--- config.mk ---
export PLATFORM = ihp-sg13g2
export DESIGN_NAME = serial_paralelo_rx
export DESIGN_NICKNAME = d
export VERILOG_FILES = /design/src/rtl/serial_paralelo_rx.sv
export SDC_FILE = /design/constraint.sdc
export NUM_CORES = 1
export LEC_CHECK = 0
export CORE_MARGIN = 20
export CORE_UTILIZATION = 40
export DETAILED_ROUTE_END_ITERATION = 16
export DONT_BUFFER_PORTS = 1
export PLACE_DENSITY = 0.59
export SLEW_MARGIN = 30
export SYNTH_ARGS = -nofsm -noshare
export SYNTH_HDL_FRONTEND = slang
export SYNTH_SLANG_ARGS = --single-unit
--- constraint.sdc ---
create_clock -name clk_8f -period 1.8 [get_ports clk_8f]
set_input_delay 0.18 -clock clk_8f [delete_from_list [all_inputs] [get_ports clk_8f]]
set_output_delay 0.18 -clock clk_8f [all_outputs]
set_load 0.02 [all_outputs]
--- src/rtl/serial_paralelo_rx.sv ---
// Serial-to-parallel receive stage: MSB-first deserializer with
// comma-based byte alignment and lock, feeding the lane unstriper.
module serial_paralelo_rx #(
   parameter logic [7:0]  COMMA      = 8'hBC,
   parameter int unsigned SYNC_COUNT = 4
) (
   input  logic       clk_8f,
   input  logic       reset,
   input  logic       enable,
   input  logic       serial_in,
   output logic [7:0] data_out,
   output logic       valid_out,
   output logic       byte_strobe,
   output logic       active
);

   typedef enum logic [1:0] {SEARCH, ALIGN, LOCKED} state_t;

   localparam logic [3:0] SYNC = 4'(SYNC_COUNT);

   state_t     state, state_nx;
   logic [6:0] shift;
   logic [7:0] nxt;
   logic [2:0] bit_cnt, bit_cnt_nx;
   logic [3:0] comma_cnt, comma_cnt_nx;
   logic [7:0] data_nx;
   logic       valid_nx, strobe_nx;
   logic       is_comma, boundary;

   // Only seven history bits are kept; the eighth is the incoming bit.
   assign nxt      = {shift, serial_in};
   assign is_comma = (nxt == COMMA);
   assign boundary = (bit_cnt == 3'd7);

   always_ff @(posedge clk_8f) begin
      if (reset) begin
         state       <= SEARCH;
         shift       <= '0;
         bit_cnt     <= '0;
         comma_cnt   <= '0;
         data_out    <= '0;
         valid_out   <= 1'b0;
         byte_strobe <= 1'b0;
      end else if (enable) begin
         state       <= state_nx;
         shift       <= nxt[6:0];
         bit_cnt     <= bit_cnt_nx;
         comma_cnt   <= comma_cnt_nx;
         data_out    <= data_nx;
         valid_out   <= valid_nx;
         byte_strobe <= strobe_nx;
      end
   end

   always_comb begin
      state_nx     = state;
      bit_cnt_nx   = bit_cnt;
      comma_cnt_nx = comma_cnt;
      data_nx      = data_out;
      valid_nx     = valid_out;
      strobe_nx    = 1'b0;
      case (state)
         SEARCH: begin
            // Sliding-window hunt: any bit position may start a byte.
            if (is_comma) begin
               bit_cnt_nx   = 3'd0;
               comma_cnt_nx = 4'd1;
               state_nx     = (SYNC == 4'd1) ? LOCKED : ALIGN;
            end
         end
         ALIGN: begin
            bit_cnt_nx = bit_cnt + 3'd1;
            if (boundary) begin
               if (is_comma) begin
                  comma_cnt_nx = comma_cnt + 4'd1;
                  if (comma_cnt + 4'd1 == SYNC)
                     state_nx = LOCKED;
               end else begin
                  comma_cnt_nx = 4'd0;
                  state_nx     = SEARCH;
               end
            end
         end
         LOCKED: begin
            bit_cnt_nx = bit_cnt + 3'd1;
            if (boundary) begin
               data_nx   = nxt;
               valid_nx  = !is_comma;
               strobe_nx = 1'b1;
            end
         end
         default: state_nx = SEARCH;
      endcase
   end

   always_comb begin
      active = (state == LOCKED);
   end

endmodule

Word-level counts from Yosys, hierarchy flattened
Index checks and enable logic that the tools add are counted.
- bits in latches: 0
- logic and storage cells: 40
- ROM bits: 0
- bits of input ports: 4
- register bits: 26
- memories kept: 0
- RAM bits: 0
- output and inout bits: 11
- bitwise operators: 1
- add/subtract/negate cells: 2
- mux-type cells: 13
- equal/unequal tests: 8
- multipliers: 0
- shifts and indexed selects: 0
- magnitude comparators: 0
- divide/modulo/power cells: 0
- reduce and logical (&&, ||, !) cells: 9
- operator list (kind ; count):
    $mux 4 ; 3
    $eq 8x8->1 const B ; 1
    $mux 2 ; 4
    $pmux 4 s2 ; 1
    $pmux 2 s3 ; 1
    $pmux 3 s2 ; 1
    $reduce_and 3->1 ; 2
    $reduce_and 5->1 ; 1
    $add 4x1->4 const B ; 1
    $eq 4x3->1 const B ; 1
    $ne 2x2->1 const B ; 2
    $reduce_and 4->1 ; 1
    $reduce_bool 2->1 ; 2
    $add 3x1->3 const B ; 1
    $eq 3x3->1 const B ; 1
    $mux 3 ; 1
    $ne 3x3->1 const B ; 1
    $eq 2x1->1 const B ; 1
    $eq 2x2->1 const B ; 1
    $logic_not 2->1 ; 1
    $mux 1 ; 2
    $reduce_or 2->1 ; 1
    $logic_not 1->1 ; 1
    $not 1->1 ; 1

Longest topological paths before layout
Gate-level depths: netlist of run 1.
- depth after elaboration: 6
- gate-level depth with buffers: 6
- mapped depth without buffers: 5

Least setup slack after synthesis of run 1
OpenSTA, ideal clock, no wires.
- path type: register to register
- start point: register state[0]
- end point: register valid_out
- path slack: 0.809 ns
- setup time: 0.129 ns
- clock period less this slack: 0.991 ns
- buffers on the path: 2
- cell stages (with the launch flop): 7
- data arrival time: 0.861 ns
- data required time: 1.671 ns
- cells stage by stage: dfrbpq_1 -> buf_2 -> nor2b_1 -> and3_1 -> buf_2 -> nor2_1 -> nor3_1
- cells in the longest elaborated chain, start to end: 2
- RTL lines (element ; line ; RTL):
    start, declared ; 21 ; state_t state, state_nx;
    start signal, assigned ; 45 ; state <= state_nx;
    $eq 2x2->1 ; -- ;
    named net active ; 14 ; output logic active
    $reduce_and 3->1 (no line) ; -- ;
    end signal, assigned ; 50 ; valid_out <= valid_nx;
    end, declared ; 12 ; output logic valid_out,
The timed path passes the listed nets, and every way through them passes these cells.
A chain may end at the register's enable or synchronous reset.

Worst setup path after layout of run 1
- start point: register shift[4]
- end point: register bit_cnt[2]
- cells in the longest elaborated chain, start to end: 3
- RTL lines (element ; line ; RTL):
    start, declared ; 22 ; logic [6:0] shift;
    start signal, assigned ; 46 ; shift <= nxt[6:0];
    $eq 8x8->1 ; 32 ; assign is_comma = (nxt == COMMA);
    $ne 2x2->1 (no line) ; -- ;
    $reduce_and 3->1 (no line) ; -- ;
    end signal, assigned ; 47 ; bit_cnt <= bit_cnt_nx;
    end, declared ; 24 ; logic [2:0] bit_cnt, bit_cnt_nx;
Every way passes these cells.

==> impl_summary.md, run 1 <==
Outcome
The flow ran to the end, and the final reports show no timing, DRC or antenna violations.

Synth
Averaged over all synthesized cells, the footprint is 15.9 um2. The main combinational cell family by area after synthesis is simple AND/OR/NAND/NOR gates. The yosys synthesis warning count is 1. After Yosys synthesis, XOR and XNOR cells account for 1.24% of the synthesized area. The netlist uses 25 different library cells. The number of register bits inferred by synthesis is 26. After synthesis, the share of cell area in mux cells is 0%. After Yosys synthesis, and, or, nand and nor cells account for 29.0% of the synthesized area. The number of standard cells after synthesis is 148.

Among all flip-flop cells after synthesis, the most frequent one is dfrbpq_1. The post-synthesis instance area is 0.00235 mm2. Summing the sequential cell areas from Yosys gives 54.3% of the chip area. Summing the areas of all compound-gate instances in the mapped netlist gives 11.6% of the synthesized area.

Cells and area
The number of antenna diodes in the final layout is 0. The area of the multi-input gates is 982 um2. Leaving out fill and tap cells, the most frequent cells in the layout are 41 x nand2_1, 26 x dfrbpq_1, 26 x tiehi.

The fill cell instance count of the final layout is 343. The area growth from synthesis to final layout is 9.89%. The register cell area after layout is 0.00127 mm2. Leaving out fill and tap cells, the most frequent cell in the layout is nand2_1. Of the cells placed in the final design, the portion with a size suffix greater than 1 is 5.11%. The final core area utilization is 47.1%. After the last flow step, the layout net total stands at 180.

Timing
The slew at the pin with the worst max-slew slack is 243 ps. The worst pin sits at a relative slew slack of 90.3%. Setup violations remaining at the end of the flow were counted as 0. The ratio of final minimum period to clock period is 62.6%.

The total count of max-transition violations in the final report is 0. The routed design could run at a clock period as short as 1130 ps. The number of max-fanout violations in the final report came to 0. The total negative slack for setup checks is 0 ps. The hold violation count in the final report is 0. Setup repair after global routing left no endpoint under its margin.

Across the routed clock network, the largest skew measured is 2.04 ps. Timing would allow up to 0.888 GHz.

Route
In this run the remaining antenna-violating nets after routing total 0. Wires add up to 3.64 mm. The final route contains 983 vias. The average vias per placed instance is 5.59.

The number of search-and-repair iterations in the first detailed-routing pass is 4. The number of DRC violations after detailed-routing iteration 0 is 68. After detailed routing, the average wire length per cell comes to 20.7 um. For this run, design rule violations remaining after detail routing come to 0.

Floorplan
The horizontal die dimension is 117 um. The count of pins on the block boundary is 15. After floorplanning, the core was sized to cover 0.00548 mm2. The flow inserted 0 tap cells.

The die is 117 um tall. The total die area is 0.0136 mm2. After floorplanning, the core was divided into 19 placement rows. The starting density of the core is 42.8%.

Pwr
Dividing total power by cell area gives a power density of 397 mW/mm2. The static leakage power is 184 nW. In this run, flip-flops and latches consume 76.3% of the power.

The portion of total power attributed to the clock network is 22.4%. Per report_power, the combinational group accounts for 1.3% of the total. The net switching power of the design is 136 uW. Cell internal power was estimated by the tool at 890 uW.

Of the total power, the share spent switching nets is 13.2%. The worst-case IR drop observed on VDD is 0.00326 V.

Clock tree
The hold buffer count at cts is 0. The number of clock sinks seen by CTS is 26. The CTS clock-pin slew for the worst setup and hold paths is 50 ps.

TritonCTS built the clock tree. The clock tree root driver cell is buf_4. The total setup buffers inserted after CTS is 0. No sink is reached through more buffers than the 2 on the longest clock path. At the later pin of the worst-skew pair, clock insertion delay measures 200 ps.

The clock tree synthesis step divided the H-tree into 2 levels. The count of cells resized by post-cts repair is 0. In this run, CTS created clock tree buffers numbering 5.

Place
The number of port buffers is 0. Detailed placement finished with a half-perimeter wire length of 2.74 mm. The final estimated routing congestion in global placement is 0.470.

Setup path
The number of cell instances on the worst register-to-register path is 5. The largest individual stage delay along the critical path comes from the cell or4_1. STA classifies the critical path startpoint as a register. The critical path endpoint category is a register. The required time at the worst-slack endpoint is 1870 ps. The signal on the critical path passes through nand4_1 -> or4_1 -> a21oi_1 -> xnor2_1 -> nor3_1.

The path type of the worst setup path is register to register. The family with the most delay on the worst path is simple AND/OR/NAND/NOR gates. The reg-to-reg startpoint is shift[4].

The setup slack on the worst flop-to-flop path is 670 ps. The worst stage delay on the critical path is 320 ps. The sum of buffers and inverters on the critical path is 0. The endpoint identified for the worst register-to-register timing path is bit_cnt[2]. The largest fanout of any net on the critical path is 5. STA puts the critical path data arrival time at 1200 ps.

Global route
The initial antenna violation count was 0. The first global-routing pass estimated 6.13 mm of wire. Entering global routing, the biggest net connects 27 pins. The aggregate global routing overflow is 0. Across every metal layer, demand over resource in global routing totals 4.02%. The number of global-route vias before repair is 1012.

Hold path
The worst hold path belongs to the class input port to register. The worst hold path begins at reset. The number of cells on the worst hold path is 1. The endpoint with the worst hold slack is data_out[5].

Flow run
Across the run, the number of max-cap violations was 0.
per-stage QoR:
step           power, mW  cells  area, um2  hold slack (ps)  setup slack [ps]
2_1_floorplan      0.810    173       2530              284               809
3_3_place_gp       0.806    169       2500              249               668
3_5_place_dp       0.806    169       2500              248               659
4_1_cts             1.03    176       2580             34.1               644
5_1_grt             1.06    176       2580             17.9               538
6_report            1.03    176       2580             31.6               673
power by group through the flow:
| stage | clock network [mW] | logic (mW) | registers (mW) |
|---|---|---|---|
| after floorplan | 0 | 0.0168 | 0.793 |
| after global placement | 0 | 0.0122 | 0.794 |
| after detailed placement | 0 | 0.0122 | 0.794 |
| after CTS | 0.239 | 0.0122 | 0.782 |
| after global routing | 0.260 | 0.0157 | 0.781 |
| final | 0.229 | 0.0132 | 0.783 |
synth_stat cells (all sizes together), types with 2 or more instances:
library cell  number  area (um2)
nand4              4        43.5
nor2               5        39.9
a21oi             21         196
buf                9        68.9
nor3              10        98.0
xnor2              2        29.0
nand2             41         298
nor2b              3        27.2
a221oi             2        29.0
and3               2        25.4
nand3              5        45.4
o21ai              4        36.3
inv                3        16.3
dfrbpq            26        1270
and2               3        27.2
nand2b             3        27.2
worst reg2reg max path, stage by stage (launching register included):
cell      delay (ps)
dfrbpq_1         220
nand4_1          190
or4_1            320
a21oi_1          120
xnor2_1           80
nor3_1            70
state kept, by name, summed over array words and instances, names as in the netlist:
name,cells
bit_cnt,3
byte_strobe,1
comma_cnt,4
data_out,8
shift,7
state,2
valid_out,1
worst max path at each step:
stage	from	slack [ps]	end	depth (start not counted)
finish	shift[4]	670	bit_cnt[2]	5
global route	shift[4]	540	comma_cnt[3]	5
CTS	shift[4]	640	bit_cnt[2]	5
detailed placement	shift[4]	660	bit_cnt[2]	5
global placement	shift[4]	670	comma_cnt[3]	5
floorplan	state[0]	810	valid_out	6
cell type report:
class | instances | share of cell area (%)
Clock buffer | 5 | 2.81
Clock inverter | 2 | 0.422
Inverter | 3 | 0.633
Multi-Input combinational cell | 109 | 38.0
Sequential cell | 26 | 49.4
Tie cell | 26 | 7.31
Timing Repair Buffer | 5 | 1.41
cell families (layout without fill, tap and decap cells):
logic type / count (synthesis) / after routing
AND/OR/NAND/NOR: 79 / 79
AO/OA/AOI/OAI: 28 / 28
flip-flops: 26 / 26
buffers and inverters: 12 / 15
XOR/XNOR: 2 / 2
other: 1 / 26
metal layers:
layer / routed length [um] / up-vias / global-route usage (%)
Metal1: - / 553 / -
Metal2: 1960 / 418 / 10.4
Metal3: 1630 / 12 / 6.24
Metal4: 47 / 0 / 0
Metal5: 0 / - / 0
Note: power is estimated with default switching activity, not from simulation.
==> run 2: changes to the inputs <==
PLACE_DENSITY = 0.61   (was 0.59)
clock period = 0.95 ns   (was 1.8 ns; I/O delays follow)
==> run 2 against run 1 <==
Effect of this change: the flow now finishes with violations (hold timing, setup timing); critical path depth increased by 1; non-clock buffer count rose by 21; first-iteration DRC count is 16% higher; largest power group unchanged.
==> impl_summary.md, run 2 (same netlist as run 1, synthesis figures left out) <==
Setup path
The critical path endpoint category is a register. The required time at the worst-slack endpoint is 1020 ps. The path type of the worst setup path is register to register. Walking the worst path, the cells encountered are nand4_1 -> buf_1 -> or4_1 -> a21oi_2 -> xnor2_1 -> nor3_1. For this design, the slowest cell found on the critical path is or4_1. The worst stage delay on the critical path is 270 ps. In this run the worst path has a maximum fanout of 5. STA classifies the critical path startpoint as a register.

At the worst endpoint, the arrival time is 1140 ps.

Flow run
The number of maximum-capacitance violations is 0.

Clock tree
Counting along the longest clock path gives a buffer depth of 2. The clock tree root driver cell is buf_4. The H-tree was split into 2 levels. Clock latency on the worst-skew pair, taken at its later pin, is 200 ps. After clock tree synthesis, the clock-pin slew on the worst setup and hold paths is 50 ps. The TritonCTS buffer count is 5. The number of clock sinks seen by CTS is 26. TritonCTS built the clock tree. After clock tree synthesis, the flow added hold-fix buffers numbering 4.

Route
The wire length after detailed routing is 3.95 mm. The pre-antenna-repair detailed-routing pass consisted of 4 iterations. The number of DRC violations after detailed-routing iteration 0 is 79. For this run, design rule violations remaining after detail routing come to 0. The routed length per placed instance is 19.9 um.

Detailed routing inserted a total of 1075 vias. The count of antenna-violating nets left after detailed routing is 0. Dividing the detail-routed via count by the number of cells gives 5.43.

Cells and area
Relative to the synthesized area, the layout overhead comes to 19.9%. The number of diodes added for antenna fixing is 0. In the final layout, the registers with the most flip-flops are data_out x8, shift x7, comma_cnt x4. The register containing the most flip-flops in the final layout is data_out.

Leaving out fill and tap cells, the most frequent cells in the layout are 40 x nand2_1, 26 x tiehi, 20 x dfrbpq_1. The register with the most flip-flops in the layout has 8 of them. After the last flow step, the layout net total stands at 201. The finished layout holds 198 standard cells, fillers aside. Of the cells placed in the final design, the portion with a size suffix greater than 1 is 14.1%. The library cell used most frequently in the layout, excluding fill and tap cells, is nand2_1.

Timing
For the finished layout, the period the worst path requires is 1070 ps. For this run, the top clock speed supported by timing is 0.932 GHz. Setup repair after global routing could not meet its margin everywhere.

The slew at the pin with the worst max-slew slack is 210 ps. The worst-case hold slack is -59.5 ps. The number of max-fanout violations in the final report is 0.

Setup violations remaining at the end of the flow were counted as 10. The worst pin sits at a relative slew slack of 91.6%. The largest clock skew in the final design is 8.94 ps. The setup slack of the critical path after layout is -123 ps. The ratio of final minimum period to clock period is 113%. The total count of max-transition violations in the final report is 0.

The hold violation count in the final report is 21.

Pwr
VDD sags by at most 0.00578 V. The analysis attributes to cell leakage a power of 173 nW. The power density of the placed cells is 703 mW/mm2. The design draws 1.98 mW.

Global route
For this run the aggregate overflow at the end of global routing stands at 0. The initial antenna violation count is 0. Global routing consumed, over all layers together, 4.35% of the routing resources. The global-route track usage on Metal2 is 10.0%. In the global route stage, Metal4 resource usage came out at 0%. The number of global-route vias before repair was 1132. The pin count of the biggest net entering global routing is 27. The Metal3 usage is 7.68%. The layer with the highest usage after global routing is Metal2. The first-pass GRT wire length is 6.65 mm.

Floorplan
The starting density of the core is 42.8%. The number of well taps is 0. The total die area is 0.0136 mm2.

From bottom edge to top edge, the die measures 117 um. In this run the core area contains 19 standard-cell rows. The die is 117 um wide. The core box area is 0.00548 mm2.

The count of pins on the block boundary is 15.

Place
The HPWL after detailed placement is 2.88 mm. OpenSTA, run right after detailed placement, puts the worst setup slack at -90.1 ps. After detailed placement, the design holds a cell count of 183.

The congestion estimate from routability-driven global placement came to 0.483. The number of port buffers is 0.

Outcome
The final reports fail on hold timing, setup timing. The run finished, with violations left.

Hold path
The worst hold path class is input port to register.
## run 2: changes by cell type in the layout (fill, tap and decap cells not counted), moves of 2 or more
cell / change
buf_2: +7
dfrbpq_2: +6
buf_1: +12
dlygate4sd3_1: +2
dfrbpq_1: -6
## run 2: through the flow
| stage | utilization (%) | hold WS (ps) | TNS (ps) | cell area (um2) |
|---|---|---|---|---|
| 2_1_floorplan | - | 201 | -39.7 | 2540 |
| 3_3_place_gp | 47.8 | 160 | -294 | 2620 |
| 3_5_place_dp | 47.8 | 162 | -476 | 2620 |
| 4_1_cts | 51.3 | -59.6 | -791 | 2810 |
| 5_1_grt | 51.3 | -72.4 | -1500 | 2810 |
| 6_report | 51.3 | -59.5 | -857 | 2810 |
## run 2: cell type report
class | instances | area (um2)
clock inverters | 2 | 10.9
repair buffers | 26 | 236
fillers | 334 | 2670
multi-input cells | 109 | 998
clock buffers | 6 | 79.8
flip-flops and latches | 26 | 1280
tie cells | 26 | 189
inverters | 3 | 16.3
## run 2: timing repair
item                                    CTS  global route
endpoints found under the setup margin    9            22
resized for setup                         2            13
pin swaps                                 9            12
setup buffers                             4             1
hold endpoints to repair                 23            21
## run 2: per-layer routing
metal / up-vias / wire length (um)
Metal5: - / 0
Metal4: 0 / 51
Metal3: 11 / 1940
Metal2: 468 / 1950
Metal1: 596 / -
## run 2: power breakdown
part           internal, mW  switching, mW
Clock                 0.213          0.254
Combinational       0.00698         0.0226
Sequential             1.48        0.00239
## run 2: worst max-delay path, delay by kind of cell, from the launching register on
kind / cells / cell delay [ps]
compound gates: 1 / 100
buf+inv: 1 / 90
simple gates: 3 / 470
xor+xnor: 1 / 70
flops: 1 / 190
## run 2: worst paths after layout
kind	slack [ps]	depth (start not counted)	start	end
hold / removal	-60	1	reset	shift[1]
setup / recovery	-120	6	shift[4]	bit_cnt[1]
setup reg to reg	-120	6	shift[4]	bit_cnt[1]
hold reg to reg	320	2	bit_cnt[0]	bit_cnt[0]
==> run 3: changes to the inputs <==
CORE_UTILIZATION = 55   (was 40)
PLACE_DENSITY = 0.8   (was 0.61)
==> run 3 against run 2 <==
Effect of this change: the flow finishes with violations (setup timing); combinational power increased by 86%; core utilization increased by 22 points; wire length increased by 7.8%; critical endpoint unchanged; highest routed layer is now Metal5.
==> impl_summary.md, run 3 (same netlist as run 1, synthesis figures left out) <==
Flow run
Max-cap violations in this run came to 0.

Route
Dividing the detail-routed wire length by the instance count gives 20.9 um. The count of nets left with antenna violations once routing finished came out at 0. The average vias per placed instance is 5.78.

In the routed design, unresolved DRC markers number 0. The routed design has 4.26 mm of wire. The number of search-and-repair iterations in the first detailed-routing pass is 4. The number of DRC violations after detailed-routing iteration 0 is 55.

The total number of vias is 1180.

Outcome
The checks that failed: setup timing. The run finished, with violations left.

Cells and area
The number of nets in the layout is 208. The area growth from synthesis to final layout is 22.0%. The number of diodes added for antenna fixing is 0. The register containing the most flip-flops in the final layout is data_out. In the final layout, the registers with the most flip-flops are data_out x8, shift x7, comma_cnt x4. The post-layout instance count excluding filler cells is 204. The share of post-route cells with drive strength above 1 is 12.7%. Cells fill 73.1% of the core in the end. The fill cell instance count of the final layout is 178.

The most frequent standard cell in the layout excluding fill and tap cells is nand2_1. Once layout is done, the placed cells without fillers occupy 0.00286 mm2. Leaving out fill and tap cells, the most frequent cells in the layout are 40 x nand2_1, 26 x tiehi, 24 x buf_1. The flip-flop count of the largest register, all copies and words added is 8.

Timing
The normalized max-slew margin is 90.9%. Once routing completed, OpenROAD measured the worst setup slack at -135 ps. Counting I/O delays and the setup requirement, the final critical path takes 1090 ps. The total count of max-transition violations in the final report came to 0. The timing-limited maximum frequency is 0.922 GHz.

Setup violations remaining at the end of the flow were counted as 9. The number of max-fanout violations in the final report came to 0. The worst-case hold slack is 25.9 ps. Setup repair after global routing could not meet its margin everywhere. The slew at the pin with the worst max-slew slack is 229 ps.

The hold violation count in the final report came to 0. The total negative slack for setup checks is -839 ps. The ratio of final minimum period to clock period is 114%.

Between clock sinks in the finished design, the worst skew comes to 9.88 ps.

Global route
For this run the aggregate overflow at the end of global routing stands at 0. The first global-routing pass estimated 6.78 mm of wire. The number of global-route vias before repair is 1118.

Entering global routing, the biggest net connects 24 pins. The initial antenna violation count came to 0. The total global routing track utilization is 5.54%.

Clock tree
The CTS clock-pin slew for the worst setup and hold paths is 80 ps. CTS placed an instance of buf_2 at the clock tree root. The H-tree was split into 2 levels. Clock tree synthesis found a total of 26 sinks. The TritonCTS buffer count is 5.

The clock passes through at most 2 buffers. The worst-skew pair later-pin latency is 210 ps. The clock tree from TritonCTS is built.

Pwr
The static leakage power is 79.7 nW. Across the VDD grid, the largest voltage drop is 0.0145 V. Dividing total power by cell area gives a power density of 649 mW/mm2. The post-route total power is 1.86 mW.

Setup path
Walking the worst path, the cells encountered are nand4_1 -> buf_2 -> nor4_2 -> buf_1 -> buf_1 -> and2_2 -> nor3_2. The largest fanout of any net on the critical path is 3. For the worst setup path, the data required time is 1050 ps. The master of the slowest instance on the critical path is dfrbpq_2. STA puts the critical path data arrival time at 1180 ps. The kind of cell with the highest combined delay along the critical path is simple AND/OR/NAND/NOR gates. The path type of the worst setup path is register to register. In this design, the critical path's most frequently occurring cell is buf_1. The worst stage delay on the critical path is 200 ps. STA classifies the critical path startpoint as a register. The worst setup path is captured at a register. The sum of buffers and inverters on the critical path is 3.

Hold path
The worst hold path class is input port to register.

Floorplan
The starting density of the core is 59.9%. The floorplan step defined a die boundary enclosing 0.0111 mm2. For this floorplan the total number of well-tap instances is 0. The die is 105 um tall. In this run the standard cell core region covers 0.00392 mm2. For this design the top-level I/O count stands at 15.

The horizontal die dimension is 105 um. The row count is 16.

Place
The count of buffers added on input and output ports is 0. Timing analysis after detailed placement gives a worst setup slack of -175 ps. The congestion estimate from routability-driven global placement came to 0.480.

The number of placed instances, taps included, is 185. The HPWL after detailed placement is 2.98 mm. After detailed placement, the total cell area comes to 0.00264 mm2.
==> run 3: cell count changes in the layout (fill, tap and decap cells not counted), sizes merged <==
cell,previous run,this run
dlygate4sd3,2,4
buf,30,34
==> run 3: power by group <==
group | switching [mW] | internal (mW) | total, mW
clock network | 0.220 | 0.112 | 0.332
logic | 0.0376 | 0.0175 | 0.0551
registers | 0.00225 | 1.47 | 1.47
==> run 3: per-layer routing <==
| metal | vias up | GRT usage [%] | routed length, um |
|---|---|---|---|
| Metal1 | 607 | - | - |
| Metal4 | 6 | 0 | 171 |
| Metal5 | - | 0 | 21 |
| Metal2 | 522 | 14.6 | 2280 |
| Metal3 | 45 | 8.37 | 1780 |
==> run 3: cell type report <==
class / instances / area [um2] / area share (%)
Timing Repair Buffer: 33 / 310 / 10.8
Clock buffer: 5 / 45.4 / 1.58
Sequential cell: 26 / 1280 / 44.8
Tie cell: 26 / 189 / 6.59
Inverter: 3 / 16.3 / 0.570
Clock inverter: 2 / 10.9 / 0.380
Multi-Input combinational cell: 109 / 1010 / 35.3
==> run 3: timing repair <==
item / 4_1_cts / 5_1_grt
endpoints found under the hold margin: 23 / 5
endpoints found under the setup margin: 12 / 18
resized for setup: 4 / 8
pin swaps: 4 / 11
hold buffers: 3 / 1
setup buffers: 3 / 2
==> run 3: worst paths after layout <==
kind,start,endpoint,slack (ps),cells after the start
setup / recovery,shift[4],bit_cnt[1],-140,7
hold / removal,enable,shift[3],30,2
setup reg to reg,shift[4],bit_cnt[1],-140,7
hold reg to reg,bit_cnt[0],bit_cnt[0],310,2
